This design was run with a modified .lib file in place of the original IHP SG13G2 PDK's. Gate delays, capacitances and power were changed (see the excerpt below), so these are not the results of the original IHP SG13G2. The PDK's .lef, .gds and wire RC files are unchanged.

### src/rtl/sm3_compress_ctrl_if.sv
// Handshake and data bundle between the SM3 host logic and the compression engine.
// The host drives start/block/chaining value; the engine returns busy/done/result.
interface sm3_compress_ctrl_if;
    logic         start;
    logic [511:0] block_in;
    logic [255:0] v_in;
    logic         busy;
    logic         done;
    logic [255:0] v_out;

    modport master (output start, block_in, v_in, input busy, done, v_out);
    modport slave  (input start, block_in, v_in, output busy, done, v_out);
endinterface

### src/rtl/sm3_compress_ctrl.sv
// Iterative SM3 compression: 64 rounds, one per clock, with on-the-fly message
// expansion from a 16-word sliding window. Result is V xor ABCDEFGH after round 63.
module sm3_compress_ctrl (
    input  logic               clk,
    input  logic               rst_n,
    sm3_compress_ctrl_if.slave bus
);
    typedef enum logic [1:0] {S_IDLE, S_RUN, S_FINISH} state_t;

    state_t       r_state;
    logic [5:0]   r_cnt;
    logic [31:0]  r_a, r_b, r_c, r_d, r_e, r_f, r_g, r_h;
    logic [255:0] r_vreg;
    logic [255:0] r_v_out;
    logic         r_busy;
    logic         r_done;
    logic [31:0]  r_w [16];

    function automatic logic [31:0] rotl(input logic [31:0] x, input logic [4:0] n);
        logic [63:0] d;
        d = {x, x} << n;
        return d[63:32];
    endfunction

    function automatic logic [31:0] p0(input logic [31:0] x);
        return x ^ rotl(x, 5'd9) ^ rotl(x, 5'd17);
    endfunction

    function automatic logic [31:0] p1(input logic [31:0] x);
        return x ^ rotl(x, 5'd15) ^ rotl(x, 5'd23);
    endfunction

    // Round datapath: everything below depends only on the current round registers.
    logic        w_early;
    logic [31:0] w_t, w_a12, w_ss1, w_ss2, w_ff, w_gg, w_tt1, w_tt2, w_w_new;

    assign w_early = (r_cnt < 6'd16);
    assign w_t     = w_early ? 32'h79cc4519 : 32'h7a879d8a;
    assign w_a12   = rotl(r_a, 5'd12);
    assign w_ss1   = rotl(w_a12 + r_e + rotl(w_t, r_cnt[4:0]), 5'd7);
    assign w_ss2   = w_ss1 ^ w_a12;
    assign w_ff    = w_early ? (r_a ^ r_b ^ r_c) : ((r_a & r_b) | (r_a & r_c) | (r_b & r_c));
    assign w_gg    = w_early ? (r_e ^ r_f ^ r_g) : ((r_e & r_f) | (~r_e & r_g));
    assign w_tt1   = w_ff + r_d + w_ss2 + (r_w[0] ^ r_w[4]);
    assign w_tt2   = w_gg + r_h + w_ss1 + r_w[0];
    assign w_w_new = p1(r_w[0] ^ r_w[7] ^ rotl(r_w[13], 5'd15)) ^ rotl(r_w[3], 5'd7) ^ r_w[10];

    // NOTE: all state updates use non-blocking assignments so every register
    // samples the pre-edge values of the round datapath.
    always_ff @(posedge clk or negedge rst_n) begin
        if (!rst_n) begin
            r_state <= S_IDLE;
            r_cnt   <= '0;
            r_busy  <= 1'b0;
            r_done  <= 1'b0;
            r_v_out <= '0;
            r_vreg  <= '0;
            {r_a, r_b, r_c, r_d, r_e, r_f, r_g, r_h} <= '0;
            // NOTE: the window is a small register array, so clearing it on reset
            // is cheap and keeps state fully defined after an aborted run.
            for (int k = 0; k < 16; k++) r_w[k] <= '0;
        end else begin
            case (r_state)
                S_IDLE: begin
                    r_done <= 1'b0;
                    r_busy <= bus.start;
                    if (bus.start) begin
                        r_vreg <= bus.v_in;
                        {r_a, r_b, r_c, r_d, r_e, r_f, r_g, r_h} <= bus.v_in;
                        for (int k = 0; k < 16; k++) r_w[k] <= bus.block_in[511 - 32*k -: 32];
                        r_cnt   <= '0;
                        r_state <= S_RUN;
                    end
                end
                S_RUN: begin
                    r_a <= w_tt1;
                    r_b <= r_a;
                    r_c <= rotl(r_b, 5'd9);
                    r_d <= r_c;
                    r_e <= p0(w_tt2);
                    r_f <= r_e;
                    r_g <= rotl(r_f, 5'd19);
                    r_h <= r_g;
                    for (int k = 0; k < 15; k++) r_w[k] <= r_w[k+1];
                    r_w[15] <= w_w_new;
                    r_cnt   <= r_cnt + 6'd1;
                    if (r_cnt == 6'd63) r_state <= S_FINISH;
                end
                S_FINISH: begin
                    r_v_out <= r_vreg ^ {r_a, r_b, r_c, r_d, r_e, r_f, r_g, r_h};
                    r_done  <= 1'b1;
                    r_state <= S_IDLE;
                end
                default: r_state <= S_IDLE;
            endcase
        end
    end

    assign bus.busy  = r_busy;
    assign bus.done  = r_done;
    assign bus.v_out = r_v_out;
endmodule

### src/flat_wrapper.sv
// flat-port wrapper written by rule: the top's interface ports become plain ports
module sm3_compress_ctrl_flat 
  (clk, rst_n, bus_start, bus_block_in, bus_v_in, bus_busy, bus_done, bus_v_out);
  sm3_compress_ctrl_if bus_i ();
  input  logic clk;
  input  logic rst_n;
  input wire logic [$bits(bus_i.start)-1:0] bus_start;
  input wire logic [$bits(bus_i.block_in)-1:0] bus_block_in;
  input wire logic [$bits(bus_i.v_in)-1:0] bus_v_in;
  output wire logic [$bits(bus_i.busy)-1:0] bus_busy;
  output wire logic [$bits(bus_i.done)-1:0] bus_done;
  output wire logic [$bits(bus_i.v_out)-1:0] bus_v_out;
  assign bus_i.start = bus_start;
  assign bus_i.block_in = bus_block_in;
  assign bus_i.v_in = bus_v_in;
  assign bus_busy = bus_i.busy;
  assign bus_done = bus_i.done;
  assign bus_v_out = bus_i.v_out;
  sm3_compress_ctrl u_core (.clk(clk), .rst_n(rst_n), .bus(bus_i));
endmodule
### config.mk
export PLATFORM = ihp-sg13g2
export DESIGN_NAME = sm3_compress_ctrl_flat
export DESIGN_NICKNAME = d
export VERILOG_FILES = /design/src/rtl/sm3_compress_ctrl_if.sv /design/src/rtl/sm3_compress_ctrl.sv /design/src/flat_wrapper.sv
export SDC_FILE = /design/constraint.sdc
export NUM_CORES = 2
export LEC_CHECK = 0
export BUFFER_PORTS_ARGS = -buffer_cell sg13g2_buf_2
export CORE_UTILIZATION = 50
export DETAILED_ROUTE_END_ITERATION = 8
export LIB_FILES = /design/modified/sg13g2_stdcell_typ_1p20V_25C.lib
export PLACE_DENSITY = 0.71
export SKIP_CTS_REPAIR_TIMING = 1
export SLEW_MARGIN = 0
export SYNTH_ARGS = -nofsm -noshare
export SYNTH_HDL_FRONTEND = slang
export SYNTH_SLANG_ARGS = --single-unit
### constraint.sdc
create_clock -name clk -period 8 [get_ports clk]
set_input_delay 1.2 -clock clk [delete_from_list [all_inputs] [get_ports clk]]
set_output_delay 1.2 -clock clk [all_outputs]
set_load 0.1 [all_outputs]
### ihp-sg13g2_excerpts/config.mk
# Excerpt of ihp-sg13g2/config.mk
# A value set with ?= is a default, which the design's own settings replace.
export DONT_USE_CELLS += \
sg13g2_lgcp_1 \
sg13g2_sighold \
sg13g2_slgcp_1 \
sg13g2_dfrbp_2
export IO_PLACER_V ?= Metal2
export IO_PLACER_H ?= Metal3
export MIN_ROUTING_LAYER    ?= Metal2
export MAX_ROUTING_LAYER    ?= Metal5
### ihp-sg13g2_excerpts/tech.lef
# Excerpt of ihp-sg13g2/lef/sg13g2_tech.lef
LAYER Metal1
  TYPE ROUTING ;
  DIRECTION HORIZONTAL ;
  PITCH 0.42 ;
  WIDTH 0.16 ;
END Metal1
LAYER Metal2
  TYPE ROUTING ;
  DIRECTION VERTICAL ;
  PITCH 0.48 ;
  WIDTH 0.20 ;
END Metal2
LAYER Metal3
  TYPE ROUTING ;
  DIRECTION HORIZONTAL ;
  PITCH 0.42 ;
  WIDTH 0.20 ;
END Metal3
LAYER Metal4
  TYPE ROUTING ;
  DIRECTION VERTICAL ;
  PITCH 0.48 ;
  WIDTH 0.20 ;
END Metal4
LAYER Metal5
  TYPE ROUTING ;
  DIRECTION HORIZONTAL ;
  PITCH 0.42 ;
  WIDTH 0.20 ;
END Metal5
# Excerpt of ihp-sg13g2/lef/sg13g2_stdcell.lef
SITE CoreSite
  CLASS CORE ;
  SIZE 0.48 BY 3.78 ;
END CoreSite
### ihp-sg13g2_excerpts/setRC.tcl
# Excerpt of ihp-sg13g2/setRC.tcl
# kohm/um and pF/um, for estimates until the routed wires are extracted.
set_layer_rc -layer Metal2 -resistance 2.53519E-03 -capacitance 1.69121E-04
set_layer_rc -layer Metal3 -resistance 1.54329E-03 -capacitance 1.82832E-04
set_layer_rc -layer Metal4 -resistance 6.31424E-04 -capacitance 1.66454E-04
set_layer_rc -layer Metal5 -resistance 6.84051E-04 -capacitance 8.57431E-05
set_wire_rc -signal -resistance 2.07259E-03 -capacitance 1.73072E-04
set_wire_rc -clock -resistance 2.48603E-03 -capacitance 1.44812E-04
### ihp-sg13g2_excerpts/modified/cells.lib
/* Modified .lib (not the original IHP SG13G2 values) */
/* Excerpt of the modified library that the flow read. Cells: for some kinds of gate, the type with
   the most instances after synthesis. It also covers part of the worst setup path after layout.
   Some of that path's arcs have their delay table, with only the index points near the path's slews
   and loads. Of an arc's conditions, only those that set its delay on the path are kept. Further
   tables are examples, with their first few index points only. Other cells, attributes and tables
   are omitted. */
/* /design/modified/sg13g2_stdcell_typ_1p20V_25C.lib (modified) */
library (sg13g2_stdcell_typ_1p20V_25C) {
  delay_model : table_lookup;
  capacitive_load_unit (1,pf);
  leakage_power_unit : "1pW";
  time_unit : "1ns";
  voltage_unit : "1V";
  nom_voltage : 1.2;
  power_lut_template (POWER_7x7ds1) {
    variable_1 : input_transition_time;
    variable_2 : total_output_net_capacitance;
  }
  lu_table_template (TIMING_DELAY_7x7ds1) {
    variable_1 : input_net_transition;
    variable_2 : total_output_net_capacitance;
  }
  power_lut_template (passive_POWER_7x1ds1) {
    variable_1 : input_transition_time;
  }
  cell (sg13g2_a21oi_2) {
    area : 14.5152;
    pin (Y) {
      direction : "output";
      function : "!((A1*A2)+B1)";
      timing () {
        related_pin : "A2";
        timing_sense : negative_unate;
        timing_type : combinational;
        cell_fall (TIMING_DELAY_7x7ds1) {
          index_1 ("0.0186, 0.0966, 0.174");
          index_2 ("0.001, 0.0468, 0.078");
          values ( \
            "0.0374671, 0.126891, 0.1859", \
            "0.0632045, 0.161287, 0.220764", \
            "0.0797057, 0.190974, 0.252912" \
          );
        }
      }
    }
    pin (A1) {
      direction : "input";
      capacitance : 0.00546426;
    }
    pin (A2) {
      direction : "input";
      capacitance : 0.00571546;
    }
    pin (B1) {
      direction : "input";
      capacitance : 0.0053017;
    }
  }
  cell (sg13g2_a22oi_1) {
    area : 10.8486;
    cell_leakage_power : 154.14;
    pin (Y) {
      direction : "output";
      function : "!((A1*A2)+(B1*B2))";
    }
    pin (A1) {
      direction : "input";
      capacitance : 0.00291739;
    }
    pin (A2) {
      direction : "input";
      capacitance : 0.00290995;
    }
    pin (B1) {
      direction : "input";
      capacitance : 0.0028556;
    }
    pin (B2) {
      direction : "input";
      capacitance : 0.00283447;
    }
  }
  cell (sg13g2_and2_1) {
    area : 9.072;
    cell_leakage_power : 169.26;
    pin (X) {
      direction : "output";
      function : "(A*B)";
    }
    pin (A) {
      direction : "input";
      capacitance : 0.00216118;
    }
    pin (B) {
      direction : "input";
      capacitance : 0.0021557;
    }
  }
  cell (sg13g2_and3_1) {
    area : 12.7008;
    pin (X) {
      direction : "output";
      function : "(A*B*C)";
      timing () {
        related_pin : "C";
        timing_sense : positive_unate;
        timing_type : combinational;
        cell_fall (TIMING_DELAY_7x7ds1) {
          index_1 ("0.0186, 0.0966, 0.174, 0.3294");
          index_2 ("0.001, 0.0234");
          values ( \
            "0.0691248, 0.127808", \
            "0.107598, 0.167", \
            "0.133672, 0.194448", \
            "0.171955, 0.236009" \
          );
        }
      }
    }
    pin (A) {
      direction : "input";
      capacitance : 0.00215536;
    }
    pin (B) {
      direction : "input";
      capacitance : 0.00213725;
    }
    pin (C) {
      direction : "input";
      capacitance : 0.00214411;
    }
  }
  cell (sg13g2_buf_1) {
    area : 7.2576;
    cell_leakage_power : 131.277;
    pin (X) {
      direction : "output";
      function : "A";
    }
    pin (A) {
      direction : "input";
      capacitance : 0.00192388;
    }
  }
  cell (sg13g2_buf_2) {
    area : 9.072;
    pin (X) {
      direction : "output";
      function : "A";
      timing () {
        related_pin : "A";
        timing_sense : positive_unate;
        timing_type : combinational;
        cell_fall (TIMING_DELAY_7x7ds1) {
          index_1 ("0.0186, 0.0966");
          index_2 ("0.001, 0.0468, 0.078");
          values ( \
            "0.0683734, 0.137276, 0.176631", \
            "0.109008, 0.179367, 0.218817" \
          );
        }
      }
    }
    pin (A) {
      direction : "input";
      capacitance : 0.00222637;
    }
  }
  cell (sg13g2_dfrbpq_1) {
    area : 48.9888;
    cell_leakage_power : 587.093;
    pin (Q) {
      direction : "output";
      function : "IQ";
      timing () {
        related_pin : "CLK";
        timing_sense : non_unate;
        timing_type : rising_edge;
        cell_rise (TIMING_DELAY_7x7ds1) {
          index_1 ("0.0186, 0.0966, 0.174");
          index_2 ("0.001, 0.0234, 0.039");
          values ( \
            "0.139118, 0.197185, 0.235736", \
            "0.172556, 0.231135, 0.269789", \
            "0.195401, 0.253873, 0.292517" \
          );
        }
      }
    }
    pin (CLK) {
      direction : "input";
      capacitance : 0.00221574;
      internal_power () {
        rise_power (passive_POWER_7x1ds1) {
          index_1 ("0.0186, 0.0966");
          values ( \
            "0.0121515, 0.0117266" \
          );
        }
      }
    }
    pin (D) {
      direction : "input";
      capacitance : 0.0011357;
    }
    pin (RESET_B) {
      direction : "input";
      capacitance : 0.00406933;
    }
    ff (IQ,IQN) {
      clear : "RESET_B'";
      clocked_on : "CLK";
      next_state : "D";
    }
  }
  cell (sg13g2_inv_1) {
    area : 5.4432;
    cell_leakage_power : 102.065;
    pin (Y) {
      direction : "output";
      function : "!(A)";
      timing () {
        related_pin : "A";
        timing_sense : negative_unate;
        timing_type : combinational;
        cell_rise (TIMING_DELAY_7x7ds1) {
          index_1 ("0.0186, 0.0966, 0.174");
          index_2 ("0.001, 0.0234, 0.039");
          values ( \
            "0.0156292, 0.0645216, 0.0973841", \
            "0.0302734, 0.096808, 0.13098", \
            "0.0375891, 0.122383, 0.16054" \
          );
        }
      }
    }
    pin (A) {
      direction : "input";
      capacitance : 0.00278143;
    }
  }
  cell (sg13g2_mux2_1) {
    area : 18.144;
    cell_leakage_power : 421.24;
    pin (X) {
      direction : "output";
      function : "(!S*A0)+(S*A1)";
      timing () {
        related_pin : "S";
        timing_sense : negative_unate;
        timing_type : combinational;
        when : "(A0 * !A1)";
        cell_fall (TIMING_DELAY_7x7ds1) {
          index_1 ("0.3294, 0.6408");
          index_2 ("0.001, 0.0234, 0.039");
          values ( \
            "0.230495, 0.298456, 0.335843", \
            "0.27647, 0.344455, 0.381939" \
          );
        }
      }
    }
    pin (A0) {
      direction : "input";
      capacitance : 0.00214102;
    }
    pin (A1) {
      direction : "input";
      capacitance : 0.00222115;
    }
    pin (S) {
      direction : "input";
      capacitance : 0.00388874;
    }
  }
  cell (sg13g2_nand2_1) {
    area : 7.2576;
    cell_leakage_power : 88.5577;
    pin (Y) {
      direction : "output";
      function : "!(A*B)";
    }
    pin (A) {
      direction : "input";
      capacitance : 0.00222217;
    }
    pin (B) {
      direction : "input";
      capacitance : 0.00229315;
    }
  }
  cell (sg13g2_nand3_1) {
    area : 9.072;
    pin (Y) {
      direction : "output";
      function : "!(A*B*C)";
      timing () {
        related_pin : "C";
        timing_sense : negative_unate;
        timing_type : combinational;
        cell_fall (TIMING_DELAY_7x7ds1) {
          index_1 ("0.3294, 0.6408, 1.263");
          index_2 ("0.0234, 0.039");
          values ( \
            "0.357469, 0.478605", \
            "0.448148, 0.583739", \
            "0.587697, 0.751798" \
          );
        }
      }
    }
    pin (A) {
      direction : "input";
      capacitance : 0.00221742;
    }
    pin (B) {
      direction : "input";
      capacitance : 0.00231731;
    }
    pin (C) {
      direction : "input";
      capacitance : 0.00229396;
    }
  }
  cell (sg13g2_nor2b_1) {
    area : 9.072;
    cell_leakage_power : 157.612;
    pin (Y) {
      direction : "output";
      function : "!(A+!B_N)";
      timing () {
        related_pin : "B_N";
        timing_sense : positive_unate;
        timing_type : combinational;
        cell_rise (TIMING_DELAY_7x7ds1) {
          index_1 ("0.0966, 0.174");
          index_2 ("0.001, 0.0234, 0.039");
          values ( \
            "0.0832889, 0.187218, 0.258374", \
            "0.100321, 0.204394, 0.275524" \
          );
        }
      }
    }
    pin (A) {
      direction : "input";
      capacitance : 0.00315736;
    }
    pin (B_N) {
      direction : "input";
      capacitance : 0.0024472;
    }
  }
  cell (sg13g2_o21ai_1) {
    area : 9.072;
    cell_leakage_power : 207.69;
    pin (Y) {
      direction : "output";
      function : "!((A1+A2)*B1)";
      timing () {
        related_pin : "A1";
        timing_sense : negative_unate;
        timing_type : combinational;
        cell_rise (TIMING_DELAY_7x7ds1) {
          index_1 ("0.0186, 0.0966");
          index_2 ("0.0234, 0.039, 0.0648");
          values ( \
            "0.319787, 0.473307, 0.726466", \
            "0.366126, 0.520051, 0.773567" \
          );
        }
      }
      internal_power () {
        related_pin : "B1";
        rise_power (POWER_7x7ds1) {
          index_1 ("0.0186, 0.0966, 0.174");
          index_2 ("0.001, 0.0234");
          values ( \
            "0.00319336, 0.00416174", \
            "0.00290417, 0.00371669", \
            "0.00318376, 0.00344392" \
          );
        }
      }
    }
    pin (A1) {
      direction : "input";
      capacitance : 0.00343898;
    }
    pin (A2) {
      direction : "input";
      capacitance : 0.00340741;
    }
    pin (B1) {
      direction : "input";
      capacitance : 0.00327382;
    }
  }
  cell (sg13g2_or2_1) {
    area : 9.072;
    cell_leakage_power : 122.938;
    pin (X) {
      direction : "output";
      function : "(A+B)";
    }
    pin (A) {
      direction : "input";
      capacitance : 0.001975;
    }
    pin (B) {
      direction : "input";
      capacitance : 0.0018377;
    }
  }
  cell (sg13g2_or4_1) {
    area : 14.5152;
    pin (X) {
      direction : "output";
      function : "(A+B+C+D)";
      timing () {
        related_pin : "B";
        timing_sense : positive_unate;
        timing_type : combinational;
        cell_rise (TIMING_DELAY_7x7ds1) {
          index_1 ("0.0966, 0.174, 0.3294");
          index_2 ("0.001, 0.0234, 0.039");
          values ( \
            "0.125424, 0.205024, 0.255938", \
            "0.158294, 0.239276, 0.290125", \
            "0.206118, 0.290133, 0.340538" \
          );
        }
      }
    }
    pin (A) {
      direction : "input";
      capacitance : 0.00207028;
    }
    pin (B) {
      direction : "input";
      capacitance : 0.00199772;
    }
    pin (C) {
      direction : "input";
      capacitance : 0.00197151;
    }
    pin (D) {
      direction : "input";
      capacitance : 0.00190583;
    }
  }
  cell (sg13g2_xnor2_1) {
    area : 14.5152;
    cell_leakage_power : 303.837;
    pin (Y) {
      direction : "output";
      function : "!(A^B)";
      timing () {
        related_pin : "A";
        timing_sense : non_unate;
        timing_type : combinational;
        cell_fall (TIMING_DELAY_7x7ds1) {
          index_1 ("0.174, 0.3294, 0.6408");
          index_2 ("0.001, 0.0234");
          values ( \
            "0.137197, 0.303742", \
            "0.174293, 0.379197", \
            "0.222561, 0.497604" \
          );
        }
      }
      internal_power () {
        related_pin : "B";
        rise_power (POWER_7x7ds1) {
          index_1 ("0.0186, 0.0966");
          index_2 ("0.001, 0.0234, 0.039");
          values ( \
            "0.0113752, 0.0113279, 0.0110698", \
            "0.010893, 0.0111184, 0.0110636" \
          );
        }
      }
    }
    pin (A) {
      direction : "input";
      capacitance : 0.00590288;
    }
    pin (B) {
      direction : "input";
      capacitance : 0.00534273;
    }
  }
}
# results with the modified .lib
Yosys cells after proc, flatten, opt, wreduce, memory -nomap -nowiden
Index checks and enable logic that the tools add are counted.
{"block": "op_classes", "magnitude_cmp": 1, "bitwise_logic": 24, "n_eq_ne": 5, "n_addsub": 9, "muxes": 27, "shifts": 1, "n_reduce_logical": 6}
{"cell": "512-bit one-hot mux with 2 select lines", "count": 1}
{"cell": "512-bit two-way mux", "count": 1}
{"cell": "32-bit one-hot mux with 2 select lines", "count": 8}
{"cell": "32-bit bitwise XOR", "count": 14}
{"cell": "32-bit two-way mux", "count": 10}
{"cell": "32-bit adder", "count": 8}
{"cell": "256-bit bitwise XOR", "count": 1}
{"cell": "32-bit AND", "count": 5}
{"cell": "32-bit bitwise OR", "count": 3}
{"cell": "64-bit by 5-bit << shifter with 64-bit output", "count": 1}
{"cell": "32-bit inverter", "count": 1}
{"cell": "26-bit two-way mux", "count": 1}
{"cell": "6-bit one-hot mux with 2 select lines", "count": 1}
{"cell": "6-bit by 1-bit adder with 6-bit output, second input constant", "count": 1}
{"cell": "6-bit equality test, second input constant", "count": 1}
{"cell": "6-bit by 5-bit less-than comparator with 1-bit output, second input constant", "count": 1}
{"cell": "6-bit two-way mux", "count": 1}
{"cell": "2-bit AND reduction", "count": 3}
{"cell": "2-bit two-way mux", "count": 2}
{"cell": "2-bit one-hot mux with 2 select lines", "count": 1}
{"cell": "2-bit nonzero test", "count": 2}
{"cell": "2-bit by 1-bit equality test with 1-bit output, second input constant", "count": 1}
{"cell": "2-bit equality test, second input constant", "count": 1}
{"cell": "2-bit zero test", "count": 1}
{"cell": "3 further kinds", "count": 3}
{"block": "totals", "word_cells": 103, "output_inout_bits": 258, "in_bits": 771, "reg_bits": 1290}

Longest topological paths before layout
{"block": "logic_depth", "ltp_word": 10, "ltp_mapped": 50, "mapped_depth_nobuf": 30}

Worst setup path before layout
No wires, ideal clock.
{"block": "synth_path", "path_type": "reg-to-reg", "start": "register u_core.r_cnt[5]", "end": "register u_core.r_e[8]", "synth_period_minus_slack_ns": 5.896, "setup_slack_ns": 2.104, "t_required_ns": 7.881, "arrival_time_ns": 5.777, "setup_time_ns": 0.119, "path_stages_with_launch": 44, "cell_sequence": "dfrbpq_1 > buf_8 > buf_16 > buf_16 > nand2b_2 > and4_1 > a221oi_1 > o21ai_1 > buf_2 > and2_1 > buf_1 > a221oi_1 > buf_8 > a21oi_2 > o21ai_1 > buf_4 > nand3_1 > buf_8 > [... 8 more ...] > xnor2_1 > o21ai_1 > o21ai_1 > nand3b_1 > o21ai_1 > buf_4 > nand3_1 > and2_1 > buf_8 > and3_1 > or4_1 > buf_2 > a21o_2 > buf_8 > xnor2_1 > xor2_1 > xnor2_1 > o21ai_1"}
{"block": "synth_between", "elab_chain_len": 9}
{"item": "from (decl)", "line": "sm3_compress_ctrl.sv:11", "text": "logic [5:0] r_cnt;"}
{"item": "from (signal assigned)", "line": "sm3_compress_ctrl.sv:86", "text": "r_cnt <= r_cnt + 6'd1;"}
{"item": "6-bit by 5-bit less-than comparator with 1-bit output *", "line": "sm3_compress_ctrl.sv:37", "text": "assign w_early = (r_cnt < 6'd16);"}
{"item": "26-bit two-way mux", "line": "sm3_compress_ctrl.sv:38", "text": "assign w_t = w_early ? 32'h79cc4519 : 32'h7a879d8a;"}
{"item": "64-bit by 5-bit << shifter with 64-bit output", "line": "sm3_compress_ctrl.sv:21", "text": "d = {x, x} << n;"}
{"item": "32-bit adder", "line": "sm3_compress_ctrl.sv:40", "text": "assign w_ss1 = rotl(w_a12 + r_e + rotl(w_t, r_cnt[4:0]), 5'd7);"}
{"item": "32-bit adder * (2 in series)", "line": "sm3_compress_ctrl.sv:45", "text": "assign w_tt2 = w_gg + r_h + w_ss1 + r_w[0];"}
{"item": "32-bit bitwise XOR", "line": "sm3_compress_ctrl.sv:26", "text": "return x ^ rotl(x, 5'd9) ^ rotl(x, 5'd17);"}
{"item": "32-bit bitwise XOR *", "line": "sm3_compress_ctrl.sv:26"}
{"item": "32-bit one-hot mux with 2 select lines *", "line": "sm3_compress_ctrl.sv:63", "text": "case (r_state)"}
{"item": "to (signal assigned)", "line": "sm3_compress_ctrl.sv:69", "text": "{r_a, r_b, r_c, r_d, r_e, r_f, r_g, r_h} <= bus.v_in;"}
{"item": "to (signal assigned)", "line": "sm3_compress_ctrl.sv:80", "text": "r_e <= p0(w_tt2);"}
{"item": "to (decl)", "line": "sm3_compress_ctrl.sv:12", "text": "logic [31:0] r_a, r_b, r_c, r_d, r_e, r_f, r_g, r_h;"}
Every way passes the cells marked *; elsewhere a longest branch is shown, timed or not.
A chain may end at the register's enable or synchronous reset.

Final worst setup path
{"block": "layout_path", "start": "register u_core.r_cnt[5]", "end": "register u_core.r_e[7]"}
Same word-level chain as after synthesis.

The excerpt's cells in the synthesized netlist
{"cell": "o21ai_1", "count": 1459, "total_area_um2": 13236.0}
{"cell": "nand2_1", "count": 1340, "total_area_um2": 9725.2}
{"cell": "dfrbpq_1", "count": 1290, "total_area_um2": 63195.6}
{"cell": "buf_1", "count": 1264, "total_area_um2": 9173.6}
{"cell": "xnor2_1", "count": 925, "total_area_um2": 13426.6}
{"cell": "a22oi_1", "count": 807, "total_area_um2": 8754.8}
{"cell": "nor2b_1", "count": 774, "total_area_um2": 7021.7}
{"cell": "mux2_1", "count": 297, "total_area_um2": 5388.8}
{"cell": "inv_1", "count": 164, "total_area_um2": 892.7}
{"cell": "nand3_1", "count": 122, "total_area_um2": 1106.8}
{"cell": "buf_2", "count": 86, "total_area_um2": 780.2}
{"cell": "and2_1", "count": 84, "total_area_um2": 762.0}
{"cell": "or2_1", "count": 63, "total_area_um2": 571.5}
{"cell": "and3_1", "count": 27, "total_area_um2": 342.9}
{"cell": "or4_1", "count": 17, "total_area_um2": 246.8}
{"cell": "a21oi_2", "count": 4, "total_area_um2": 58.1}
{"cell": "other types (24)", "count": 1416, "total_area_um2": 15729.0}
{"cell": "all cells", "count": 10139, "total_area_um2": 150412.3}

Worst setup path after layout, arc by arc
Loads are pin plus wire capacitance. Wire resistance can move a delay away from a plain table lookup.
{"block": "layout_path_start", "path_type": "reg-to-reg", "launch_clock_arrival_ns": 0.4960}
{"cell": "dfrbpq_1", "pins": "CLK -> Q", "edge_in_out": "rise -> rise", "input_wire_delay_ns": 0.0000, "input_transition_ns": 0.0302, "fanout": 5, "load_cap_pF": 0.0168, "arc_delay_ns": 0.1851}
{"cell": "buf_1", "pins": "A -> X", "edge_in_out": "rise -> rise", "input_wire_delay_ns": 0.0002, "input_transition_ns": 0.0679, "fanout": 8, "load_cap_pF": 0.0371, "arc_delay_ns": 0.1957}
{"cell": "buf_1", "pins": "A -> X", "edge_in_out": "rise -> rise", "input_wire_delay_ns": 0.0007, "input_transition_ns": 0.1754, "fanout": 7, "load_cap_pF": 0.0293, "arc_delay_ns": 0.2099}
{"cell": "buf_1", "pins": "A -> X", "edge_in_out": "rise -> rise", "input_wire_delay_ns": 0.0003, "input_transition_ns": 0.1411, "fanout": 5, "load_cap_pF": 0.0227, "arc_delay_ns": 0.1786}
{"cell": "buf_1", "pins": "A -> X", "edge_in_out": "rise -> rise", "input_wire_delay_ns": 0.0001, "input_transition_ns": 0.1122, "fanout": 5, "load_cap_pF": 0.0248, "arc_delay_ns": 0.1761}
{"cell": "nor2b_1", "pins": "B_N -> Y", "edge_in_out": "rise -> rise", "input_wire_delay_ns": 0.0005, "input_transition_ns": 0.1204, "fanout": 2, "load_cap_pF": 0.0137, "arc_delay_ns": 0.1474}
{"cell": "o21ai_1", "pins": "A2 -> Y", "edge_in_out": "rise -> fall", "input_wire_delay_ns": 0.0002, "input_transition_ns": 0.1074, "fanout": 1, "load_cap_pF": 0.0044, "arc_delay_ns": 0.1155}
{"cell": "and3_1", "pins": "C -> X", "edge_in_out": "fall -> fall", "input_wire_delay_ns": 0.0000, "input_transition_ns": 0.1013, "fanout": 1, "load_cap_pF": 0.0048, "arc_delay_ns": 0.1193}
{"cell": "o21ai_1", "pins": "A1 -> Y", "edge_in_out": "fall -> rise", "input_wire_delay_ns": 0.0000, "input_transition_ns": 0.0287, "fanout": 6, "load_cap_pF": 0.0414, "arc_delay_ns": 0.5022}
{"cell": "nand3_1", "pins": "C -> Y", "edge_in_out": "rise -> fall", "input_wire_delay_ns": 0.0012, "input_transition_ns": 0.6103, "fanout": 6, "load_cap_pF": 0.0268, "arc_delay_ns": 0.4682}
{"cell": "a21oi_1", "pins": "A2 -> Y", "edge_in_out": "fall -> rise", "input_wire_delay_ns": 0.0003, "input_transition_ns": 0.3510, "fanout": 2, "load_cap_pF": 0.0073, "arc_delay_ns": 0.1603}
{"cell": "or4_1", "pins": "B -> X", "edge_in_out": "rise -> rise", "input_wire_delay_ns": 0.0001, "input_transition_ns": 0.1090, "fanout": 3, "load_cap_pF": 0.0165, "arc_delay_ns": 0.1856}
{"cell": "[... 12 more ...]"}
{"cell": "a221oi_1", "pins": "A1 -> Y", "edge_in_out": "fall -> rise", "input_wire_delay_ns": 0.0001, "input_transition_ns": 0.0994, "fanout": 2, "load_cap_pF": 0.0093, "arc_delay_ns": 0.1938}
{"cell": "o21ai_1", "pins": "A2 -> Y", "edge_in_out": "rise -> fall", "input_wire_delay_ns": 0.0001, "input_transition_ns": 0.1657, "fanout": 1, "load_cap_pF": 0.0040, "arc_delay_ns": 0.1288}
{"cell": "buf_2", "pins": "A -> X", "edge_in_out": "fall -> fall", "input_wire_delay_ns": 0.0000, "input_transition_ns": 0.0727, "fanout": 6, "load_cap_pF": 0.0288, "arc_delay_ns": 0.1386}
{"cell": "o21ai_1", "pins": "A2 -> Y", "edge_in_out": "fall -> rise", "input_wire_delay_ns": 0.0007, "input_transition_ns": 0.0637, "fanout": 2, "load_cap_pF": 0.0062, "arc_delay_ns": 0.1613}
{"cell": "and3_1", "pins": "B -> X", "edge_in_out": "rise -> rise", "input_wire_delay_ns": 0.0000, "input_transition_ns": 0.1812, "fanout": 1, "load_cap_pF": 0.0065, "arc_delay_ns": 0.1732}
{"cell": "a21oi_2", "pins": "A2 -> Y", "edge_in_out": "rise -> fall", "input_wire_delay_ns": 0.0001, "input_transition_ns": 0.0467, "fanout": 2, "load_cap_pF": 0.0144, "arc_delay_ns": 0.0738}
{"cell": "o21ai_1", "pins": "A1 -> Y", "edge_in_out": "fall -> rise", "input_wire_delay_ns": 0.0002, "input_transition_ns": 0.0690, "fanout": 6, "load_cap_pF": 0.0277, "arc_delay_ns": 0.3915}
{"cell": "mux2_1", "pins": "S -> X", "edge_in_out": "rise -> fall", "input_wire_delay_ns": 0.0002, "input_transition_ns": 0.4236, "fanout": 1, "load_cap_pF": 0.0044, "arc_delay_ns": 0.2549}
{"cell": "a21oi_1", "pins": "B1 -> Y", "edge_in_out": "fall -> rise", "input_wire_delay_ns": 0.0000, "input_transition_ns": 0.0415, "fanout": 1, "load_cap_pF": 0.0074, "arc_delay_ns": 0.0836}
{"cell": "xnor2_1", "pins": "A -> Y", "edge_in_out": "rise -> rise", "input_wire_delay_ns": 0.0001, "input_transition_ns": 0.0803, "fanout": 3, "load_cap_pF": 0.0223, "arc_delay_ns": 0.2935}
{"cell": "xnor2_1", "pins": "A -> Y", "edge_in_out": "rise -> fall", "input_wire_delay_ns": 0.0002, "input_transition_ns": 0.3005, "fanout": 1, "load_cap_pF": 0.0060, "arc_delay_ns": 0.2115}
{"cell": "o21ai_1", "pins": "A2 -> Y", "edge_in_out": "fall -> rise", "input_wire_delay_ns": 0.0001, "input_transition_ns": 0.1184, "fanout": 1, "load_cap_pF": 0.0041, "arc_delay_ns": 0.1676}
{"block": "layout_capture", "arrival_time_ns": 7.9638, "t_required_ns": 8.3433, "setup_slack_ns": 0.3794}

# results with the modified .lib
==> flow_summary.toml <==
[critical_path]
cp_slowest_cell = "o21ai_1"
critPathRequiredTime_ps = 8340
crit_path_frequent_cell = "o21ai_1"
arrival_ps = 7960
slowest_delay_ps = 500
crit_type = "reg2reg"
start_kind = "flip-flop"
end_kind = "flip-flop"
cp_max_fo = 8

[synth]
synth_top_area_cell = "dfrbpq_1"
synth_compound_area_frac = 0.184
ys_seq_area_frac = 0.420
syn_nets = 10900
muxShareOfSynthArea = 0.0358
synthSimpleGateAreaFrac = 0.171
syn_area_mm2 = 0.150
synthCells = 10100
yosys.cell_types.count = 40
ys_ff_latch = 1290
synth_comb_area_leader = "compound AO/OA/AOI/OAI gates"
synth_xor_xnor_area_share = 0.103
ys_warn_count = 1
synth_top_area_share = 0.420
synth.avg_cell_area_um2 = 14.8
synth.area.top_cells = "dfrbpq_1 42%, xnor2_1 8.9%, o21ai_1 8.8%, nand2_1 6.5%, buf_1 6.1%"
synth_ff_type = "dfrbpq_1"

[sta]
finClkSkew_ps = 34.5
max_freq_mhz = 131
slew_viol_final = 0
max-slew-margin-rel = 0.297
period_share = 0.953
min_period_ps = 7620
setup_viol = 0
hold_viol_final = 0
drv_fanout = 2
worst_slew_pin_slew_ps = 1760

[detailed_routing]
vias = 81600
drt-metal2-wl_um = 213000
wl_metal3_um = 211000
ant_nets = 0
dr.first_iter.drc_count = 8472
wl_metal4_um = 51900
wl_um = 482000
drc = 0
wl_per_cell_um = 43.3
first_pass_iters = 5
vias_per_cell = 7.33

[cells_and_area]
final_area_mm2 = 0.166
fin_nets = 11900
area_growth_pct = 10.5
final_layout_size_suffix_gt1_frac = 0.115

[placed_design]
post_dp_cell_area_mm2 = 0.156
place_congestion = 0.669
dp_hpwl_um = 404000
portBuffers = 1028

[global_route]
use_metal2 = 0.400
grt_pass1_wl_um = 663000
grt_remaining_overflow = 0
antenna_found_initial = 3
grtUsageTotal = 0.174
grt-busiest-layer = "Metal2"
metal3_usage = 0.277
grt_pass1_vias = 75800
groute.layer.metal4.usage = 0.0270
grt_max_degree = 17

[clock_network]
cts_inserted_buffers = 211
path_clk_slew_ps = 30
cts_sinks = 1290
cts_tree = "done"
ctsHtreeMaxLevel = 5
cts_buffer_depth = 4
insertion_delay_ps = 490
root_buffer = "buf_16"

[run_status]
violations = "max-fanout violations"
status = "finished, violations left"

[floorplanning]
coreArea_mm2 = 0.298
n_tap_cell = 0
initial_core_util = 0.504
fp.dieH_um = 584
ios = 1029
die_area_mm2 = 0.341
die_x_um = 584
rows = 144

[job]
cap_violations = 0

[worst_hold_path]
holdCritPathClass = "reg2reg"
-- logic make-up after synthesis --
group | after synthesis
buffers and inverters | 1609
AO/OA/AOI/OAI | 2780
flip-flops | 1290
multiplexers | 297
AND/OR/NAND/NOR | 3092
XOR/XNOR | 1071
-- cells in the final DEF, fill, tap and decap left out, types with 164 or more instances in the layout --
cell and instances:
o21ai_1 1459, nand2_1 1340, dfrbpq_1 1290, buf_1 1179, buf_2 1043, xnor2_1 925, a22oi_1 807, nor2b_1 774
nor2_1 305, mux2_1 297, a21oi_1 280, buf_16 213, inv_1 164
-- registers in the layout (all words and copies together), names as in the netlist, 2 cells and up --
name              count
u_core.r_w          512
u_core.bus.v_out    256
u_core.r_vreg       256
u_core.r_a           32
u_core.r_b           32
u_core.r_c           32
u_core.r_d           32
u_core.r_e           32
u_core.r_f           32
u_core.r_g           32
u_core.r_h           32
u_core.r_cnt          6
u_core.r_state        2
-- through the flow --
step                instances  TNS [ps]  worst slack, ps  hold WS [ps]   util
floorplan               10100         0             2100           262      -
global placement        10900         0              704           269  0.524
detailed placement      10900         0              376           275  0.524
CTS                     11100         0              254           282  0.556
global route            11100      -139            -56.6           292  0.557
finish                  11100         0              379           282  0.557
-- final timing paths --
path                                       start               endpoint  slack [ps]  cells past startpoint
max                              u_core.r_cnt[5]          u_core.r_e[7]         380                     35
min                        u_core.bus.v_out[119]  u_core.bus.v_out[119]         280                      2
max reg2reg                      u_core.r_cnt[5]          u_core.r_e[7]         380                     35
min reg2reg                u_core.bus.v_out[119]  u_core.bus.v_out[119]         280                      2
max in group asynchronous                  rst_n          u_core.r_g[1]        4580                     10
min in group asynchronous                  rst_n        u_core.r_w[328]        1090                      1
-- layer usage --
layer / part of all wire / up-vias
Metal5: 0.012 / -
Metal4: 0.11 / 368
Metal3: 0.44 / 5403
Metal2: 0.44 / 38700
Metal1: - / 37200
-- critical path, delay by kind of cell, from the launching register on --
kind / cells / cell delay, ps
buffers and inverters: 5 / 910
DFF: 1 / 190
muxes: 1 / 250
and+or+nand+nor: 10 / 2100
AOI/OAI and AO/OA: 15 / 2850
xor gates and xnor gates: 4 / 1160
-- layout make-up --
cell class / count / area, µm²
diodes: 2 / 10.9
clock buffers: 213 / 9660
clock inverters: 2 / 18.1
fillers: 16200 / 132000
inverters: 168 / 922
multi-input cells: 7240 / 74500
flip-flops and latches: 1290 / 63200
repair buffers: 2222 / 18000
-- Yosys cell counts, types with 122 or more instances --
library cell and count:
o21ai_1 1459, nand2_1 1340, dfrbpq_1 1290, buf_1 1264, xnor2_1 925, a22oi_1 807
nor2b_1 774, nor2_1 305, mux2_1 297, a21oi_1 280, inv_1 164, xor2_1 146
nand3_1 122
Power is not shown: default switching activity piles up to over one toggle a cycle in this logic, so the estimate is an artifact.
